The PDK used here is ASAP7 with modified .lib files: the timing, capacitance and power values were changed, while the .lef, .gds and wire RC files are unchanged. All results below are for the modified .lib, and differ from what the original PDK gives.

==> config.mk <==
export PLATFORM = asap7
export DESIGN_NAME = tlul_get_master
export DESIGN_NICKNAME = d
export VERILOG_FILES = /design/src/rtl/tlul_get_master.sv
export SDC_FILE = /design/constraint.sdc
export NUM_CORES = 1
export LEC_CHECK = 0
export BUFFER_PORTS_ARGS = -buffer_cell BUFx2_ASAP7_75t_R
export CORE_ASPECT_RATIO = 0.5
export CORE_MARGIN = 1
export CORE_UTILIZATION = 50
export CORNER = TC
export CTS_CLUSTER_DIAMETER = 15
export CTS_CLUSTER_SIZE = 28
export DETAILED_ROUTE_END_ITERATION = 6
export PLACE_DENSITY = 0.92
export SLEW_MARGIN = 20
export SYNTH_ARGS = -nofsm -noshare
export SYNTH_HDL_FRONTEND = slang
export SYNTH_SLANG_ARGS = --single-unit
export TC_NLDM_LIB_FILES = /design/modified/asap7sc7p5t_AO_RVT_TT_nldm_211120.lib /design/modified/asap7sc7p5t_INVBUF_RVT_TT_nldm_220122.lib /design/modified/asap7sc7p5t_OA_RVT_TT_nldm_211120.lib /design/modified/asap7sc7p5t_SIMPLE_RVT_TT_nldm_211120.lib /design/modified/asap7sc7p5t_SEQ_RVT_TT_nldm_220123.lib
==> constraint.sdc <==
# times in ps, capacitances in fF
create_clock -name clk -period 250 [get_ports clk]
set_input_delay 12.5 -clock clk [delete_from_list [all_inputs] [get_ports clk]]
set_output_delay 12.5 -clock clk [all_outputs]
set_load 5 [all_outputs]
==> src/rtl/tlul_get_master.sv <==
// Host-side TL-UL Get master: turns host read commands into A-channel Gets,
// tracks in-flight source IDs and returns D-channel data through one register.
module tlul_get_master #(
    parameter int MAX_OUTSTANDING = 4
) (
    input  logic        clk,
    input  logic        rst_n,
    input  logic        req_valid,
    output logic        req_ready,
    input  logic [31:0] req_addr,
    input  logic [1:0]  req_size,
    output logic        rsp_valid,
    input  logic        rsp_ready,
    output logic [31:0] rsp_data,
    output logic [2:0]  rsp_id,
    output logic        rsp_err,
    output logic [3:0]  outstanding_cnt,
    output logic        a_valid,
    input  logic        a_ready,
    output logic [2:0]  a_opcode,
    output logic [2:0]  a_param,
    output logic [3:0]  a_size,
    output logic [3:0]  a_mask,
    output logic [31:0] a_address,
    output logic [31:0] a_data,
    output logic [2:0]  a_source,
    input  logic        d_valid,
    output logic        d_ready,
    input  logic [2:0]  d_opcode,
    input  logic [2:0]  d_param,
    input  logic [3:0]  d_size,
    input  logic [31:0] d_data,
    input  logic [2:0]  d_source,
    input  logic [1:0]  d_sink
);

    logic [7:0]  r_busy;
    logic [3:0]  r_cnt;
    logic        r_a_valid;
    logic [31:0] r_a_address;
    logic [1:0]  r_a_size;
    logic [3:0]  r_a_mask;
    logic [2:0]  r_a_source;
    logic        r_rsp_valid;
    logic [31:0] r_rsp_data;
    logic [2:0]  r_rsp_id;
    logic        r_rsp_err;

    logic        w_legal;
    logic [3:0]  w_mask;
    logic [2:0]  w_free_idx;
    logic        w_any_free;
    logic        w_a_free;
    logic        w_acc_legal;
    logic        w_acc_illegal;
    logic        w_d_hs;
    logic        w_d_busy;
    logic        w_freeing;
    logic [7:0]  w_alloc_vec;
    logic [7:0]  w_free_vec;
    logic        w_unused;

    always_comb begin
        w_legal = 1'b0;
        w_mask  = 4'b0000;
        unique case (req_size)
            2'd0: begin
                w_legal = 1'b1;
                w_mask  = 4'b0001 << req_addr[1:0];
            end
            2'd1: begin
                w_legal = !req_addr[0];
                w_mask  = req_addr[1] ? 4'b1100 : 4'b0011;
            end
            2'd2: begin
                w_legal = (req_addr[1:0] == 2'b00);
                w_mask  = 4'b1111;
            end
            default: begin
                w_legal = 1'b0;
                w_mask  = 4'b0000;
            end
        endcase
    end

    // Scan downwards so the lowest free index wins
    always_comb begin
        w_free_idx = 3'd0;
        w_any_free = 1'b0;
        for (int i = MAX_OUTSTANDING - 1; i >= 0; i--) begin
            if (!r_busy[i]) begin
                w_free_idx = 3'(i);
                w_any_free = 1'b1;
            end
        end
    end

    assign d_ready   = !r_rsp_valid || rsp_ready;
    assign w_d_hs    = d_valid && d_ready;
    assign w_a_free  = !r_a_valid || a_ready;
    assign req_ready = w_legal ? (w_a_free && w_any_free)
                               : (d_ready && !d_valid);

    assign w_acc_legal   = req_valid && req_ready && w_legal;
    assign w_acc_illegal = req_valid && req_ready && !w_legal;

    // Bits at or above MAX_OUTSTANDING never get set, so range errors fall out here
    assign w_d_busy    = r_busy[d_source];
    assign w_freeing   = w_d_hs && w_d_busy;
    assign w_free_vec  = w_freeing ? (8'd1 << d_source) : 8'd0;
    assign w_alloc_vec = w_acc_legal ? (8'd1 << w_free_idx) : 8'd0;

    always_ff @(posedge clk or negedge rst_n) begin
        if (!rst_n) begin
            r_busy <= 8'd0;
            r_cnt  <= 4'd0;
        end else begin
            r_busy <= (r_busy | w_alloc_vec) & ~w_free_vec;
            if (w_acc_legal && !w_freeing)
                r_cnt <= r_cnt + 4'd1;
            else if (!w_acc_legal && w_freeing)
                r_cnt <= r_cnt - 4'd1;
        end
    end

    always_ff @(posedge clk or negedge rst_n) begin
        if (!rst_n) begin
            r_a_valid   <= 1'b0;
            r_a_address <= 32'd0;
            r_a_size    <= 2'd0;
            r_a_mask    <= 4'd0;
            r_a_source  <= 3'd0;
        end else if (w_acc_legal) begin
            r_a_valid   <= 1'b1;
            r_a_address <= req_addr;
            r_a_size    <= req_size;
            r_a_mask    <= w_mask;
            r_a_source  <= w_free_idx;
        end else if (a_ready) begin
            r_a_valid   <= 1'b0;
        end
    end

    always_ff @(posedge clk or negedge rst_n) begin
        if (!rst_n) begin
            r_rsp_valid <= 1'b0;
            r_rsp_data  <= 32'd0;
            r_rsp_id    <= 3'd0;
            r_rsp_err   <= 1'b0;
        end else if (w_d_hs) begin
            r_rsp_valid <= 1'b1;
            r_rsp_data  <= d_data;
            r_rsp_id    <= d_source;
            r_rsp_err   <= (d_opcode != 3'd1) || !w_d_busy;
        end else if (w_acc_illegal) begin
            r_rsp_valid <= 1'b1;
            r_rsp_data  <= 32'd0;
            r_rsp_id    <= 3'd0;
            r_rsp_err   <= 1'b1;
        end else if (rsp_ready) begin
            r_rsp_valid <= 1'b0;
        end
    end

    assign a_valid         = r_a_valid;
    assign a_opcode        = 3'd4;
    assign a_param         = 3'd0;
    assign a_size          = {2'b00, r_a_size};
    assign a_mask          = r_a_mask;
    assign a_address       = r_a_address;
    assign a_data          = 32'd0;
    assign a_source        = r_a_source;
    assign rsp_valid       = r_rsp_valid;
    assign rsp_data        = r_rsp_data;
    assign rsp_id          = r_rsp_id;
    assign rsp_err         = r_rsp_err;
    assign outstanding_cnt = r_cnt;

    assign w_unused = ^{d_param, d_size, d_sink};

endmodule
==> asap7_excerpts/config.mk <==
# From asap7/config.mk (excerpt)
# The design's config.mk overrides what is set with ?=.
export DONT_USE_CELLS          = *x1p*_ASAP7* *xp*_ASAP7*
export DONT_USE_CELLS          += SDF* ICG*
export IO_PLACER_H             ?= M4
export IO_PLACER_V             ?= M5
export PLACE_DENSITY ?= 0.60
export MIN_ROUTING_LAYER       ?= M2
export MIN_CLK_ROUTING_LAYER   ?= M4
export MAX_ROUTING_LAYER       ?= M7
==> asap7_excerpts/tech.lef <==
# From asap7/lef/asap7_tech_1x_201209.lef (excerpt)
LAYER M1
  TYPE ROUTING ;
  DIRECTION VERTICAL ;
  PITCH 0.036 ;
  WIDTH 0.018 ;
END M1
LAYER M2
  TYPE ROUTING ;
  DIRECTION HORIZONTAL ;
  WIDTH 0.018 ;
  PITCH 0.045 0.036 ;
END M2
LAYER M3
  TYPE ROUTING ;
  DIRECTION VERTICAL ;
  PITCH 0.036 ;
  WIDTH 0.018 ;
END M3
LAYER M4
  TYPE ROUTING ;
  DIRECTION HORIZONTAL ;
  PITCH 0.048 ;
  WIDTH 0.024 ;
END M4
LAYER M5
  TYPE ROUTING ;
  DIRECTION VERTICAL ;
  PITCH 0.048 ;
  WIDTH 0.024 ;
END M5
LAYER M6
  TYPE ROUTING ;
  DIRECTION HORIZONTAL ;
  PITCH 0.064 ;
  WIDTH 0.032 ;
END M6
LAYER M7
  TYPE ROUTING ;
  DIRECTION VERTICAL ;
  PITCH 0.064 ;
  WIDTH 0.032 ;
  TYPE ROUTING ;
  DIRECTION VERTICAL ;
END M7
# From asap7/lef/asap7sc7p5t_28_R_1x_220121a.lef (excerpt)
SITE asap7sc7p5t
  CLASS CORE ;
  SIZE 0.054 BY 0.270 ;
END asap7sc7p5t
==> asap7_excerpts/setRC.tcl <==
# From asap7/setRC.tcl (excerpt)
# kohm/um and fF/um, for estimates until the routed wires are extracted.
set_layer_rc -layer M2 -resistance 4.62311E-02 -capacitance 1.84542E-01
set_layer_rc -layer M3 -resistance 3.63251E-02 -capacitance 1.53955E-01
set_layer_rc -layer M4 -resistance 2.03083E-02 -capacitance 1.89434E-01
set_layer_rc -layer M5 -resistance 1.93005E-02 -capacitance 1.71593E-01
set_layer_rc -layer M6 -resistance 1.18619E-02 -capacitance 1.76146E-01
set_layer_rc -layer M7 -resistance 1.25311E-02 -capacitance 1.47030E-01
set_wire_rc -signal -resistance 3.23151E-02 -capacitance 1.73323E-01
set_wire_rc -clock -resistance 5.13971E-02 -capacitance 1.44549E-01
==> asap7_excerpts/modified/cells.lib <==
/* Modified .lib (not the original ASAP7 values) */
/* Excerpt of the modified library that the flow read. It holds, for a selection of cell families,
   the type with the most total area after synthesis of the first run. It also covers part of the
   worst setup path after layout of the first run. Delay tables are given for some arcs of that
   path, cut to the rows and columns near its slews and loads. Where several tables fit an arc's
   edges, the slowest sets its delay; tables that set no delay on this path are left out. Further
   tables are examples, with their first few index points only. Units and nominal conditions, the
   same in each file, are given once. Everything else is left out. */
/* /design/modified/asap7sc7p5t_AO_RVT_TT_nldm_211120.lib (modified) */
library (asap7sc7p5t_AO_RVT_TT_nldm_211120) {
  delay_model : table_lookup;
  capacitive_load_unit (1,ff);
  leakage_power_unit : "1pW";
  time_unit : "1ps";
  voltage_unit : "1V";
  nom_voltage : 0.7;
  lu_table_template (delay_template_7x7_x1) {
    variable_1 : input_net_transition;
    variable_2 : total_output_net_capacitance;
  }
  cell (AO32x1_ASAP7_75t_R) {
    area : 0.11664;
    leakage_power () {
      value : 143.927;
    }
    pin (Y) {
      direction : output;
      function : "(A1 * A2 * A3) + (B1 * B2)";
      max_capacitance : 46.08;
      timing () {
        related_pin : "B1";
        timing_sense : positive_unate;
        timing_type : combinational;
        when : "(A1 * A2 * !A3 * B2)";
        cell_fall (delay_template_7x7_x1) {
          index_1 ("40, 80, 160, 320");
          index_2 ("0.72, 1.44, 2.88");
          values ( \
            "27.6828, 30.1136, 34.1151", \
            "34.7632, 37.3164, 41.5137", \
            "44.6093, 47.3525, 51.7233", \
            "57.9012, 61.0176, 65.7336" \
          );
        }
      }
    }
    pin (A1) {
      direction : input;
      capacitance : 0.477279;
    }
    pin (A2) {
      direction : input;
      capacitance : 0.396028;
    }
    pin (A3) {
      direction : input;
      capacitance : 0.442061;
    }
    pin (B1) {
      direction : input;
      capacitance : 0.420898;
    }
    pin (B2) {
      direction : input;
      capacitance : 0.381076;
    }
  }
}
/* /design/modified/asap7sc7p5t_INVBUF_RVT_TT_nldm_220122.lib (modified) */
library (asap7sc7p5t_INVBUF_RVT_TT_nldm_211120) {
  lu_table_template (delay_template_7x7_x1) {
    variable_1 : input_net_transition;
    variable_2 : total_output_net_capacitance;
  }
  power_lut_template (power_template_7x7_x1) {
    variable_1 : input_transition_time;
    variable_2 : total_output_net_capacitance;
  }
  cell (BUFx2_ASAP7_75t_R) {
    area : 0.0729;
    leakage_power () {
      value : 186.904;
    }
    pin (Y) {
      direction : output;
      function : "A";
      max_capacitance : 92.16;
      timing () {
        related_pin : "A";
        timing_sense : positive_unate;
        timing_type : combinational;
        cell_fall (delay_template_7x7_x1) {
          index_1 ("5, 10, 20");
          index_2 ("1.44, 2.88");
          values ( \
            "14.2211, 16.5686", \
            "15.5188, 17.883", \
            "18.3524, 20.6507" \
          );
        }
      }
      internal_power () {
        related_pin : "A";
        rise_power (power_template_7x7_x1) {
          index_1 ("5, 10, 20");
          index_2 ("1.44, 2.88");
          values ( \
            "0.232883, 0.244019", \
            "0.227998, 0.23821", \
            "0.217832, 0.224351" \
          );
        }
      }
    }
    pin (A) {
      direction : input;
      capacitance : 0.518251;
    }
  }
  cell (INVx1_ASAP7_75t_R) {
    area : 0.04374;
    leakage_power () {
      value : 102.829;
    }
    pin (Y) {
      direction : output;
      function : "!A";
      max_capacitance : 46.08;
      timing () {
        related_pin : "A";
        timing_sense : negative_unate;
        timing_type : combinational;
        cell_rise (delay_template_7x7_x1) {
          index_1 ("5, 10");
          index_2 ("0.72, 1.44");
          values ( \
            "4.00615, 5.70792", \
            "5.04563, 6.73722" \
          );
        }
      }
      internal_power () {
        related_pin : "A";
        rise_power (power_template_7x7_x1) {
          index_1 ("5, 10");
          index_2 ("0.72, 1.44, 2.88");
          values ( \
            "0.130086, 0.13349, 0.135789", \
            "0.124374, 0.127585, 0.128568" \
          );
        }
      }
    }
    pin (A) {
      direction : input;
      capacitance : 0.867899;
    }
  }
}
/* /design/modified/asap7sc7p5t_OA_RVT_TT_nldm_211120.lib (modified) */
library (asap7sc7p5t_OA_RVT_TT_nldm_211120) {
  lu_table_template (delay_template_7x7_x1) {
    variable_1 : input_net_transition;
    variable_2 : total_output_net_capacitance;
  }
  cell (OA21x2_ASAP7_75t_R) {
    area : 0.10206;
    leakage_power () {
      value : 344.975;
    }
    pin (Y) {
      direction : output;
      function : "(A1 * B) + (A2 * B)";
      max_capacitance : 92.16;
    }
    pin (A1) {
      direction : input;
      capacitance : 0.682261;
    }
    pin (A2) {
      direction : input;
      capacitance : 0.719416;
    }
    pin (B) {
      direction : input;
      capacitance : 0.704364;
    }
  }
  cell (OAI21x1_ASAP7_75t_R) {
    area : 0.11664;
    pin (Y) {
      direction : output;
      function : "(!A1 * !A2) + (!B)";
      max_capacitance : 46.08;
      timing () {
        related_pin : "B";
        timing_sense : negative_unate;
        timing_type : combinational;
        when : "(!A1 * A2)";
        cell_fall (delay_template_7x7_x1) {
          index_1 ("40, 80");
          index_2 ("11.52, 23.04");
          values ( \
            "37.5756, 61.5545", \
            "47.4399, 71.6881" \
          );
        }
      }
    }
    pin (A1) {
      direction : input;
      capacitance : 1.36825;
    }
    pin (A2) {
      direction : input;
      capacitance : 1.17157;
    }
    pin (B) {
      direction : input;
      capacitance : 1.53835;
    }
  }
}
/* /design/modified/asap7sc7p5t_SIMPLE_RVT_TT_nldm_211120.lib (modified) */
library (asap7sc7p5t_SIMPLE_RVT_TT_nldm_211120) {
  lu_table_template (delay_template_7x7_x1) {
    variable_1 : input_net_transition;
    variable_2 : total_output_net_capacitance;
  }
  cell (AND2x2_ASAP7_75t_R) {
    area : 0.08748;
    leakage_power () {
      value : 293.581;
    }
    pin (Y) {
      direction : output;
      function : "(A * B)";
      max_capacitance : 92.16;
      timing () {
        related_pin : "A";
        timing_sense : positive_unate;
        timing_type : combinational;
        cell_rise (delay_template_7x7_x1) {
          index_1 ("5, 10");
          index_2 ("1.44, 2.88");
          values ( \
            "13.9313, 16.5003", \
            "14.7997, 17.3609" \
          );
        }
      }
    }
    pin (A) {
      direction : input;
      capacitance : 0.604158;
    }
    pin (B) {
      direction : input;
      capacitance : 0.657902;
    }
  }
  cell (FAx1_ASAP7_75t_R) {
    area : 0.20412;
    leakage_power () {
      value : 282.211;
    }
    pin (CON) {
      direction : output;
      function : "(!A * !B) + (!A * !CI) + (!B * !CI)";
      max_capacitance : 46.08;
      timing () {
        related_pin : "A";
        timing_sense : negative_unate;
        timing_type : combinational;
        cell_rise (delay_template_7x7_x1) {
          index_1 ("5, 10, 20");
          index_2 ("0.72, 1.44, 2.88");
          values ( \
            "11.8519, 15.3286, 22.244", \
            "12.8391, 16.349, 23.2559", \
            "14.6056, 18.1111, 25.0455" \
          );
        }
      }
    }
    pin (SN) {
      direction : output;
      function : "(A * B * !CI) + (A * !B * CI) + (!A * B * CI) + (!A * !B * !CI)";
      max_capacitance : 46.08;
    }
    pin (A) {
      direction : input;
      capacitance : 2.39332;
    }
    pin (B) {
      direction : input;
      capacitance : 2.61569;
    }
    pin (CI) {
      direction : input;
      capacitance : 1.95774;
    }
  }
  cell (NAND2x1_ASAP7_75t_R) {
    area : 0.08748;
    leakage_power () {
      value : 107.658;
    }
    pin (Y) {
      direction : output;
      function : "(!A) + (!B)";
      max_capacitance : 46.08;
      timing () {
        related_pin : "A";
        timing_sense : negative_unate;
        timing_type : combinational;
        cell_rise (delay_template_7x7_x1) {
          index_1 ("5, 10, 20");
          index_2 ("0.72, 1.44, 2.88");
          values ( \
            "9.02808, 11.6069, 16.6368", \
            "10.5205, 13.184, 18.1971", \
            "13.7031, 16.3164, 21.3916" \
          );
        }
      }
    }
    pin (A) {
      direction : input;
      capacitance : 0.990183;
    }
    pin (B) {
      direction : input;
      capacitance : 0.990331;
    }
  }
  cell (NOR2x1_ASAP7_75t_R) {
    area : 0.08748;
    leakage_power () {
      value : 102.578;
    }
    pin (Y) {
      direction : output;
      function : "(!A * !B)";
      max_capacitance : 46.08;
      timing () {
        related_pin : "A";
        timing_sense : negative_unate;
        timing_type : combinational;
        cell_rise (delay_template_7x7_x1) {
          index_1 ("5, 10");
          index_2 ("0.72, 1.44, 2.88");
          values ( \
            "7.97669, 10.388, 15.1384", \
            "9.26898, 11.6994, 16.4744" \
          );
        }
      }
    }
    pin (A) {
      direction : input;
      capacitance : 0.971319;
    }
    pin (B) {
      direction : input;
      capacitance : 0.986665;
    }
  }
  cell (OR2x2_ASAP7_75t_R) {
    area : 0.08748;
    pin (Y) {
      direction : output;
      function : "(A) + (B)";
      max_capacitance : 92.16;
      timing () {
        related_pin : "A";
        timing_sense : positive_unate;
        timing_type : combinational;
        cell_rise (delay_template_7x7_x1) {
          index_1 ("5, 10, 20");
          index_2 ("1.44, 2.88");
          values ( \
            "10.8403, 12.8169", \
            "11.8739, 13.8599", \
            "13.8468, 15.8071" \
          );
        }
      }
    }
    pin (A) {
      direction : input;
      capacitance : 0.557389;
    }
    pin (B) {
      direction : input;
      capacitance : 0.57284;
    }
  }
  cell (OR3x1_ASAP7_75t_R) {
    area : 0.08748;
    leakage_power () {
      value : 150.155;
    }
    pin (Y) {
      direction : output;
      function : "(A) + (B) + (C)";
      max_capacitance : 46.08;
    }
    pin (A) {
      direction : input;
      capacitance : 0.65066;
    }
    pin (B) {
      direction : input;
      capacitance : 0.608368;
    }
    pin (C) {
      direction : input;
      capacitance : 0.608683;
    }
  }
  cell (TIEHIx1_ASAP7_75t_R) {
    area : 0.04374;
    leakage_power () {
      value : 1.56076;
    }
    pin (H) {
      direction : output;
      function : "1";
    }
  }
  cell (XNOR2x1_ASAP7_75t_R) {
    area : 0.17496;
    leakage_power () {
      value : 315.993;
    }
    pin (Y) {
      direction : output;
      function : "(A * B) + (!A * !B)";
      max_capacitance : 46.08;
      timing () {
        related_pin : "A";
        timing_sense : positive_unate;
        timing_type : combinational;
        when : "B";
        cell_rise (delay_template_7x7_x1) {
          index_1 ("5, 10");
          index_2 ("0.72, 1.44, 2.88");
          values ( \
            "14.4858, 16.1188, 18.7246", \
            "15.5646, 17.1258, 19.7915" \
          );
        }
      }
    }
    pin (A) {
      direction : input;
      capacitance : 2.00582;
    }
    pin (B) {
      direction : input;
      capacitance : 2.00158;
    }
  }
}
/* /design/modified/asap7sc7p5t_SEQ_RVT_TT_nldm_220123.lib (modified) */
library (asap7sc7p5t_SEQ_RVT_TT_nldm_220123) {
  lu_table_template (delay_template_7x7) {
    variable_1 : input_net_transition;
    variable_2 : total_output_net_capacitance;
  }
  power_lut_template (passive_power_template_7x1) {
    variable_1 : input_transition_time;
  }
  cell (DFFASRHQNx1_ASAP7_75t_R) {
    area : 0.37908;
    leakage_power () {
      value : 574.224;
    }
    pin (QN) {
      direction : output;
      function : "IQN";
      max_capacitance : 46.08;
      timing () {
        related_pin : "CLK";
        timing_sense : non_unate;
        timing_type : rising_edge;
        cell_rise (delay_template_7x7) {
          index_1 ("10, 20, 40");
          index_2 ("1.44, 2.88, 5.76");
          values ( \
            "32.5895, 37.369, 45.2695", \
            "34.4782, 39.2526, 47.1503", \
            "37.5936, 42.3741, 50.2741" \
          );
        }
      }
    }
    pin (CLK) {
      direction : input;
      capacitance : 0.546221;
      internal_power () {
        when : "(!D * !RESETN * !SETN * !QN)";
        rise_power (passive_power_template_7x1) {
          index_1 ("5, 10, 20");
          values ( \
            "0.341778, 0.338058, 0.331812" \
          );
        }
      }
    }
    pin (D) {
      direction : input;
      capacitance : 0.662781;
    }
    pin (RESETN) {
      direction : input;
      capacitance : 0.872952;
    }
    pin (SETN) {
      direction : input;
      capacitance : 1.27375;
    }
    ff (IQN,IQNN) {
      clear : "!SETN";
      clocked_on : "CLK";
      next_state : "!D";
      preset : "!RESETN";
    }
  }
}
# results with the modified .lib
# == Use of the excerpt's cells after synthesis of the first run ==
# synth_cells_by_type
cell_type,count,total_area_um2
DFFASRHQNx1,90,34.117
BUFx2,91,6.634
INVx1,95,4.155
AO32x1,35,4.082
AND2x2,41,3.587
OA21x2,10,1.021
NOR2x1,9,0.787
NAND2x1,8,0.700
OAI21x1,6,0.700
XNOR2x1,4,0.700
OR3x1,6,0.525
FAx1,1,0.204
OR2x2,1,0.087
TIEHIx1,1,0.044
other types (16),84,8.296
all cells,482,65.639

# == Cell delays on the worst setup path of the routed design of the first run ==
# Loads are pin plus wire capacitance. Wire resistance can move a delay away from a plain table lookup.
# layout_path_start
path_type,flip-flop to flip-flop
launch_clk_at_ps,49.5
# layout_arcs
cell_type,pins,edges,wire_delay_in_ps,input_transition_ps,fanout,load_cap_fF,arc_delay_ps,t_out_ps
DFFASRHQNx1,CLK to QN,rise to rise,0.0,23.2,2,1.74,35.9,85.5
OR2x2,A to Y,rise to rise,0.2,16.5,2,1.64,13.4,99.0
BUFx3,A to Y,rise to rise,0.1,7.0,39,27.22,34.5,133.7
OAI21x1,B to Y,rise to fall,8.1,74.9,36,22.23,67.4,209.2
AO32x1,B1 to Y,fall to fall,2.6,113.6,1,0.59,38.4,250.1
BUFx2,A to Y,fall to fall,0.0,9.4,1,0.92,14.5,264.7
INVx1,A to Y,fall to rise,0.1,6.1,1,0.78,4.3,269.1
# layout_capture
arrival_ps,269.1
required_time_ps,292.6
path_slack_ps,23.4

# results with the modified .lib
==> metrics.cfg, run 1 <==
[outcome]
status = finished with violations
violations = negative hold slack

[detailed_routing]
drt-total-wl_mm = 1.59
first_iter_violations = 111
wl_per_cell_um = 1.84
ant_nets = 0
vias = 5434
route.detailed.drc = 0
viasPerCell = 6.27
dr.pass1.iters = 4

[sta]
setup_violations = 0
worst_slew_pin_slew_ps = 154
period_minus_slack_ps = 227
fin_crit_sh = 0.906
hold_slack_ps = -1.37
skew_ps = 4.26
setup_tns_ps = 0
slew_headroom = 0.518
rsz0062_at_grt = no
fmax_ghz = 4.41
hold_viol_final = 1
final_max_slew_viol_count = 0

[finish]
area_growth_syn_to_layout_pct = 34.1
fillers = 546
diodes = 0
nets = 892
drive_above_1_share = 0.444
final_util = 0.696

[floorplan]
die-area_um2 = 184
num_rows = 29
start_util = 0.519
coreArea_um2 = 126
die_y_um = 10.1
pin_count = 212
die_w_um = 18.2

[global_route]
grt_pass1_wl_mm = 2.49
grt_overflow_total = 0
grt_use_total = 0.106
grt_pass1_vias = 5368
grt_max_degree = 49

[critical_path]
start_kind = flip-flop
cp.required_ps = 293
crit_type = reg2reg
cp.arrival_ps = 269
end_kind = flip-flop
crit_fanout = 39

[cts]
postCtsHoldBufs = 109
htreeDepth = 3
cts.sinks = 90
numCtsBuffers = 9
clkSlewWorstSetupHoldPaths_ps = 23
clk_latency_ps = 50
ctsResizeCount = 0
cts.path.max_buffers = 2
cts_root_buffer = BUFx4
post-cts-setup-buffers = 0
tritoncts = done

[power_and_ir_drop]
seqPwrFrac = 0.383
p_per_area_nw_per_um2 = 24000
p_comb_frac = 0.463
ir_drop_mv = 9.63
clkPwrFrac = 0.154
switching_share = 0.372
power_leakage_nw = 95.1
p_int_w = 0.00132
p_sw_w = 0.000785

[worst_hold_path]
hp-class = in2async

[place]
place.gp.congestion = 0.558
port_buffers = 161
hpwl_mm = 1.05

[synth]
synth-warning-count = 1
syn_inst = 482
synth-seq-cells = 90
synth.distinct_cells = 30
syn_area_um2 = 65.6
avgSynthCellArea_um2 = 0.136
yosysSeqAreaShare = 0.520

[run]
cap_violations = 0

==> flip-flops by register name (all words and copies together) (netlist names) <==
register         cells
outstanding_cnt      4
r_busy               8
rsp_id               3
rsp_data            32
a_mask               4
rsp_valid            1
r_a_size             2
a_source             2
a_address           32
rsp_err              1
a_valid              1
==> metrics by stage <==
| step | total power (W) | setup WS [ps] | area [um2] | std cells | hold slack, ps |
|---|---|---|---|---|---|
| floorplan | 0.00154 | 15.7 | 71.3 | 611 | 0.649 |
| global placement | 0.00174 | 22.1 | 78.1 | 740 | 30.7 |
| detailed placement | 0.00176 | 19.1 | 78.1 | 740 | 31.4 |
| CTS | 0.00211 | 28.5 | 87.9 | 865 | 1.41 |
| global route | 0.00216 | 18.8 | 88.0 | 867 | 0.214 |
| finish | 0.00211 | 23.4 | 88.0 | 867 | -1.37 |
==> cell type report <==
type / count / area [um2] / area share
tie cells: 131 / 5.73 / 0.0651
flip-flops and latches: 90 / 34.1 / 0.388
multi-input cells: 195 / 19.7 / 0.224
clock buffers: 13 / 1.59 / 0.0181
repair buffers: 281 / 20.7 / 0.236
clock inverters: 3 / 0.219 / 0.00249
inverters: 96 / 4.21 / 0.0479
well taps: 58 / 1.69 / 0.0192
==> kinds of logic (layout without fill, tap and decap cells) <==
family / Yosys count / in the layout / synth area share
buf+inv: 195 / 393 / 0.179
compound gates: 110 / 110 / 0.175
flops: 90 / 90 / 0.520
simple gates: 80 / 80 / 0.111
xor+xnor: 4 / 4 / 0.0107
other cells: 2 / 131 / 0.00133
fa+ha+maj: 1 / 1 / 0.00311
==> Yosys cell counts (all sizes together) <==
master,count,area share
OR4,5,0.0078
AOI221,1,0.0031
TIELO,1,0.00067
INV,96,0.064
NAND2,8,0.011
OA21,10,0.016
AOI21,2,0.0036
AND2,41,0.055
XNOR2,4,0.011
AO21,47,0.063
AND4,1,0.0016
DFFASRHQN,90,0.52
BUF,99,0.11
FA,1,0.0031
AO32,35,0.062
NOR2,9,0.012
AO221,1,0.0022
OA211,6,0.011
AND3,8,0.011
OR2,1,0.0013
OAI21,6,0.011
AOI22,1,0.0022
OAI22,1,0.0022
OR3,6,0.0080
AND5,1,0.0044
TIEHI,1,0.00067
==> per-layer routing <==
metal / vias up / wire, um / part of all wire / track usage
M1: 1976 / - / - / -
M2: 2829 / 448 / 0.28 / 0.197
M3: 476 / 812 / 0.51 / 0.231
M4: 153 / 202 / 0.13 / 0.0415
M5: 0 / 129 / 0.081 / 0.0511
M6: 0 / 0 / 0 / 0
M7: - / 0 / 0 / 0
==> worst max-delay path: stages (launching register included) <==
cell and delay (ps):
DFFASRHQNx1 36, OR2x2 13, BUFx3 35, OAI21x1 67, AO32x1 38, BUFx2 14
INVx1 4
==> power groups by stage <==
| stage | clock, W | combinational [W] | sequential [W] |
|---|---|---|---|
| floorplan | 0 | 0.000721 | 0.000815 |
| global placement | 0 | 0.000925 | 0.000818 |
| detailed placement | 0 | 0.000935 | 0.000822 |
| CTS | 0.000325 | 0.000973 | 0.000807 |
| global route | 0.000336 | 0.00101 | 0.000815 |
| finish | 0.000324 | 0.000978 | 0.000808 |
==> placed cells by master, fill, tap and decap left out, types with 3 or more instances in the layout <==
master / instances
OA211x2: 6
NAND2x1: 8
OA21x2: 10
OR3x1: 6
NOR2x1: 9
AND3x1: 8
OAI21x1: 6
TIELOx1: 40
AO21x1: 45
BUFx3: 7
DFFASRHQNx1: 90
BUFx4: 11
BUFx6f: 3
XNOR2x1: 4
AO32x1: 35
TIEHIx1: 91
OR4x1: 5
INVx1: 95
AND2x2: 41
BUFx2: 272
==> worst paths after layout <==
path / from / endpoint / slack (ps) / cells after the start
worst max-delay path: rsp_valid / rsp_err / 23 / 6
max in group asynchronous: rst_n / a_address[10] / 157 / 3
min in group clk: req_addr[29] / a_address[29] / 2 / 4
worst min register to register: r_busy[4] / r_busy[4] / 31 / 1
worst max register to register: rsp_valid / rsp_err / 23 / 6
worst min-delay path: rst_n / rsp_data[24] / -1 / 2
Note: power is estimated with default switching activity, not from simulation.
==> run 2, diff against run 1 <==
PLACE_DENSITY = 0.82   (was 0.92)
# results with the modified .lib
==> run 2 against run 1 <==
Compared with the run above:
- the run still ends with negative hold slack unresolved
- wire length decreased by 8.4%
- clock skew decreased by 0.72 ps
- first-iteration DRC count increased by 19%
- utilization increased by 0.24 points
- critical path type unchanged
- critical endpoint is now outstanding_cnt[2]
==> metrics.cfg, run 2 (synthesis results as in run 1) <==
[detailed_routing]
vias = 5330  ; was 5434
wl_m4_um = 194  ; was 202 um
dr.pass1.iters = 4  ; unchanged
viasPerCell = 6.14  ; was 6.27
first_iter_violations = 132  ; was 111
wl_m2_um = 442  ; was 448 um
ant_nets = 0  ; unchanged
drt-total-wl_mm = 1.46  ; was 1.59 mm
route.detailed.drc = 0  ; unchanged
m3RoutedLength_um = 723  ; was 812 um
wl_per_cell_um = 1.68  ; was 1.84 um

[sta]
slew_headroom = 0.699  ; was 0.518
setup_tns_ps = 0  ; unchanged
hold_viol_final = 2  ; was 1
hold_slack_ps = -1.36  ; was -1.37 ps
skew_ps = 3.55  ; was 4.26 ps
fmax_ghz = 4.36  ; was 4.41 GHz
fin_crit_sh = 0.917  ; was 0.906
worst_slew_pin_slew_ps = 96.5  ; was 154 ps
setup_violations = 0  ; unchanged
period_minus_slack_ps = 229  ; was 227 ps
rsz0062_at_grt = no  ; unchanged
final_max_slew_viol_count = 0  ; unchanged

[cts]
cts_root_buffer = BUFx4  ; unchanged
clkSlewWorstSetupHoldPaths_ps = 23  ; about the same
cts.path.max_buffers = 2  ; unchanged
post-cts-setup-buffers = 0  ; unchanged
tritoncts = done  ; unchanged
cts.sinks = 90  ; unchanged
numCtsBuffers = 9  ; unchanged
clk_latency_ps = 49  ; was 50 ps
htreeDepth = 3  ; unchanged

[power_and_ir_drop]
p_comb_frac = 0.456  ; was 0.463
switching_share = 0.365  ; was 0.372
p_per_area_nw_per_um2 = 24000  ; about the same
p_int_w = 0.00135  ; was 0.00132 W
p_sw_w = 0.000773  ; was 0.000785 W
clkPwrFrac = 0.163  ; was 0.154
ir_drop_mv = 10.5  ; was 9.63 mV
seqPwrFrac = 0.381  ; was 0.383
power_leakage_nw = 95.7  ; was 95.1 nW

[place]
hpwl_um = 983  ; was 1.05 mm
port_buffers = 161  ; unchanged
place.gp.congestion = 0.555  ; was 0.558
place_area_um2 = 78.1  ; about the same

[critical_path]
critPathMostFrequentCell = OA211x2
start_kind = flip-flop  ; unchanged
cp.required_ps = 287  ; was 293 ps
crit_fanout = 5  ; was 39
cp.arrival_ps = 266  ; was 269 ps
path_cells = NAND2x1 > OA211x2 > AO21x2 > OAI21x1 > AND2x2 > FAx1 > NOR2x1 > OA211x2 > AO21x1 > XNOR2x1  ; was OR2x2 > BUFx3 > OAI21x1 > AO32x1 > BUFx2 > INVx1
slowest_delay_ps = 46  ; was 67 ps
reg2reg_from = r_busy[1]  ; was rsp_valid
crit_type = reg2reg  ; unchanged
crit_start = r_busy[1]  ; was rsp_valid
end_kind = flip-flop  ; unchanged
slowest_stage = DFFASRHQNx1  ; was OAI21x1

[floorplan]
num_rows = 29  ; unchanged
die-area_um2 = 184  ; unchanged
start_util = 0.519  ; unchanged
pin_count = 212  ; unchanged
die_w_um = 18.2  ; unchanged
die_y_um = 10.1  ; unchanged
coreArea_um2 = 126  ; unchanged

[worst_hold_path]
hp-class = in2async  ; unchanged

[outcome]
status = finished with violations  ; unchanged
violations = negative hold slack  ; unchanged

[global_route]
grt_overflow_total = 0  ; unchanged
grt_pass1_wl_mm = 2.34  ; was 2.49 mm
grt_use_total = 0.0983  ; was 0.106
grt_max_degree = 72  ; was 49
grt_pass1_vias = 5232  ; was 5368

[finish]
nets = 893  ; was 892
layout_common_cells = 274 x BUFx2, 95 x INVx1, 91 x TIEHIx1  ; was 272 x BUFx2, 95 x INVx1, 91 x TIEHIx1
diodes = 0  ; unchanged
multi_input_area_um2 = 19.7  ; unchanged
final_util = 0.699  ; was 0.696
post-route-cell-area_um2 = 88.3  ; was 88.0 um2
drive_above_1_share = 0.444  ; about the same
seq_area_um2 = 34.1  ; unchanged
area_growth_syn_to_layout_pct = 34.5  ; was 34.1%
fillers = 631  ; was 546
final_common_cell = BUFx2  ; unchanged

[run]
cap_violations = 0  ; unchanged

[run 2: metrics by stage]
step                power, W  setup WS (ps)  instances  hold WS [ps]
floorplan            0.00154           15.7        611         0.649
global placement     0.00174           20.7        739          30.5
detailed placement   0.00175           18.6        739          31.4
finish               0.00212           20.9        868         -1.36
global route         0.00218           15.4        868         0.245
CTS                  0.00213           22.2        862        0.0635
[run 2: final cells by class]
| type | instances | share of cell area |
|---|---|---|
| Sequential cell | 90 | 0.386 |
| Timing Repair Buffer | 282 | 0.236 |
| Multi-Input combinational cell | 195 | 0.223 |
| Tie cell | 131 | 0.0649 |
| Inverter | 96 | 0.0477 |
| Clock buffer | 13 | 0.0205 |
| Tap cell | 58 | 0.0192 |
| Clock inverter | 3 | 0.00215 |
[run 2: what timing repair did]
| action | in CTS | in global routing |
|---|---|---|
| hold endpoints to repair | 89 | 6 |
| hold buffers | 107 | 6 |
| gates resized for setup | 0 | 0 |
[run 2: worst paths after layout]
kind | end | slack (ps) | cells past startpoint
max reg2reg | outstanding_cnt[2] | 21 | 10
min in group clk | a_address[7] | 2 | 4
max | outstanding_cnt[2] | 21 | 10
min reg2reg | r_busy[4] | 31 | 1
max in group asynchronous | a_address[19] | 218 | 3
min | rsp_data[10] | -1 | 3
[run 2: worst max-delay path, delay by kind of cell (launching register included)]
kind,cells,cell delay (ps)
and+or+nand+nor,3,41
adders and majority gates,1,13
AOI/OAI and AO/OA,5,99
xor gates and xnor gates,1,17
DFF,1,46
[run 2: power groups by stage]
stage,combinational (W),sequential [W],clock [W]
after detailed placement,0.000927,0.000824,0
after global routing,0.00100,0.000817,0.000362
final,0.000966,0.000808,0.000346
after CTS,0.000965,0.000809,0.000352
after global placement,0.000921,0.000821,0
after floorplan,0.000721,0.000815,0
[run 2: routing by layer]
| layer | vias up | GRT usage | part of all wire |
|---|---|---|---|
| M1 | 1981 | - | - |
| M4 | 135 | 0.0480 | 0.13 |
| M7 | - | 0 | 0 |
| M6 | 0 | 0 | 0 |
| M5 | 2 | 0.0375 | 0.067 |
| M2 | 2777 | 0.185 | 0.30 |
| M3 | 435 | 0.211 | 0.50 |
==> run 3, diff against run 2 <==
CORE_UTILIZATION = 54   (was 50)
PLACE_DENSITY = 0.88   (was 0.82)
RECOVER_POWER = 25   (was unset)
clock period = 290 ps   (was 250 ps; I/O delays follow)
# results with the modified .lib
==> run 3 against run 2 <==
Compared with the run above:
- the run ends with max-slew violations unresolved
- via count decreased by 0.68%
- cell count decreased by 1.5%
- die area shrank 6.3%
- sequential share of layout area is 0.61 points higher
- wire length up 1.2%
- sequential power shrank 14%
==> metrics.cfg, run 3 (synthesis results as in run 1) <==
[outcome]
status = finished with violations  ; unchanged
violations = max-slew violations  ; was negative hold slack

[critical_path]
cp.required_ps = 327  ; was 287 ps
cp.arrival_ps = 265  ; was 266 ps
critPathMostFrequentCell = OA211x2  ; unchanged
cp_num_buf_inv = 0  ; unchanged
start_kind = flip-flop  ; unchanged
slowest_delay_ps = 45  ; was 46 ps
crit_fanout = 5  ; unchanged
path_cells = NAND2x1 > OA211x2 > AO21x2 > OAI21x1 > AND2x2 > FAx1 > NOR2x1 > OA211x2 > AO21x1 > XNOR2x1  ; unchanged
crit_type = reg2reg  ; unchanged
end_kind = flip-flop  ; unchanged
cp_top_family = compound AO/OA/AOI/OAI gates  ; unchanged
slowest_stage = DFFASRHQNx1  ; unchanged
reg2reg_from = r_busy[1]  ; unchanged
crit_start = r_busy[1]  ; unchanged

[sta]
slew_headroom = -0.0386  ; was 0.699
period_minus_slack_ps = 227  ; was 229 ps
setup_violations = 0  ; unchanged
worst_slew_pin_slew_ps = 332  ; was 96.5 ps
setup_tns_ps = 0  ; unchanged
fmax_ghz = 4.40  ; was 4.36 GHz
rsz0062_at_grt = no  ; unchanged
fin_crit_sh = 0.784  ; was 0.917
hold_viol_final = 0  ; was 2
final_max_slew_viol_count = 31  ; was 0
hold_slack_ps = 1.73  ; was -1.36 ps
skew_ps = 3.53  ; was 3.55 ps

[cts]
ctsResizeCount = 0  ; unchanged
tritoncts = done  ; unchanged
cts_root_buffer = BUFx4  ; unchanged
clk_latency_ps = 49  ; about the same
cts.path.max_buffers = 2  ; unchanged
clkSlewWorstSetupHoldPaths_ps = 21  ; was 23 ps
post-cts-setup-buffers = 0  ; unchanged
htreeDepth = 3  ; unchanged
postCtsHoldBufs = 107  ; unchanged
cts.sinks = 90  ; unchanged
numCtsBuffers = 9  ; unchanged

[power_and_ir_drop]
ir_drop_mv = 8.49  ; was 10.5 mV
power_w = 0.00178  ; was 0.00212 W
power_leakage_nw = 93.3  ; was 95.7 nW
p_per_area_nw_per_um2 = 20400  ; was 24000 nW/um2

[place]
place.gp.congestion = 0.557  ; was 0.555
port_buffers = 161  ; unchanged
hpwl_um = 972  ; was 983 um
dp.cells = 734  ; was 739

[worst_hold_path]
hp-class = in2reg  ; was in2async
min_from = req_valid

[floorplan]
die_w_um = 17.6  ; was 18.2 um
start_util = 0.558  ; was 0.519
num_rows = 28  ; was 29
pin_count = 212  ; unchanged
die-area_um2 = 172  ; was 184 um2
die_y_um = 9.80  ; was 10.1 um
coreArea_um2 = 118  ; was 126 um2

[detailed_routing]
dr.pass1.iters = 3  ; was 4
viasPerCell = 6.19  ; was 6.14
drt-total-wl_mm = 1.48  ; was 1.46 mm
wl_m4_um = 193  ; was 194 um
m3RoutedLength_um = 722  ; was 723 um
route.detailed.drc = 0  ; unchanged
first_iter_violations = 109  ; was 132
ant_nets = 0  ; unchanged
vias = 5294  ; was 5330
wl_per_cell_um = 1.73  ; was 1.68 um
wl_m2_um = 455  ; was 442 um

[global_route]
grt_use_total = 0.105  ; was 0.0983
grt_overflow_total = 0  ; unchanged
grt_max_degree = 74  ; was 72
grt_pass1_vias = 5009  ; was 5232
grt_pass1_wl_mm = 2.36  ; was 2.34 mm

[finish]
seq_area_um2 = 34.1  ; unchanged
drive_above_1_share = 0.437  ; was 0.444
fillers = 550  ; was 631
diodes = 0  ; unchanged
layout_common_cells = 269 x BUFx2, 95 x INVx1, 91 x TIEHIx1  ; was 274 x BUFx2, 95 x INVx1, 91 x TIEHIx1
area_growth_syn_to_layout_pct = 32.5  ; was 34.5%
stdcell_count = 855  ; was 868
multi_input_area_um2 = 19.7  ; unchanged
nets = 884  ; was 893
final_common_cell = BUFx2  ; unchanged

[run]
cap_violations = 0  ; unchanged

[run 3: stage by stage]
step	instance area (um2)	worst slack, ps	util
finish	86.9	62.7	0.739
global route	86.9	56.4	0.739
CTS	87.1	63.0	0.741
detailed placement	77.8	55.2	0.661
global placement	77.8	59.0	0.661
floorplan	71.3	55.7	-
[run 3: final timing paths]
check                           slack (ps)  cells past startpoint            endpoint
min in group asynchronous                4                      3        rsp_data[25]
worst max-delay path                    63                     10  outstanding_cnt[2]
worst min-delay path                     2                      3           rsp_valid
worst max register to register          63                     10  outstanding_cnt[2]
max in group asynchronous              159                      3       a_address[21]
worst min register to register          32                      1           r_busy[4]
[run 3: per-layer routing]
metal / vias up / part of all wire / GRT usage
M1: 1960 / - / -
M2: 2756 / 0.31 / 0.211
M3: 458 / 0.49 / 0.212
M4: 120 / 0.13 / 0.0458
M5: 0 / 0.070 / 0.0468
M6: 0 / 0 / 0
M7: - / 0 / 0
[run 3: worst register-to-register path: stages, from the launching register on]
cell,delay [ps]
DFFASRHQNx1,45
NAND2x1,11
OA211x2,26
AO21x2,23
OAI21x1,15
AND2x2,19
FAx1,14
NOR2x1,11
OA211x2,20
AO21x1,15
XNOR2x1,17
[run 3: area by class of cell]
type,instances,share of cell area
multi-input cells,195,0.227
inverters,96,0.0485
repair buffers,273,0.230
tie cells,131,0.0659
clock buffers,11,0.0154
flip-flops and latches,90,0.392
clock inverters,3,0.00201
well taps,56,0.0188
[run 3: power by group]
part / switching, W / internal (W) / leakage, nW
Combinational: 0.000459 / 0.000370 / 60.1
Sequential: 0.0000715 / 0.000627 / 30.5
Clock: 0.000129 / 0.000118 / 2.64
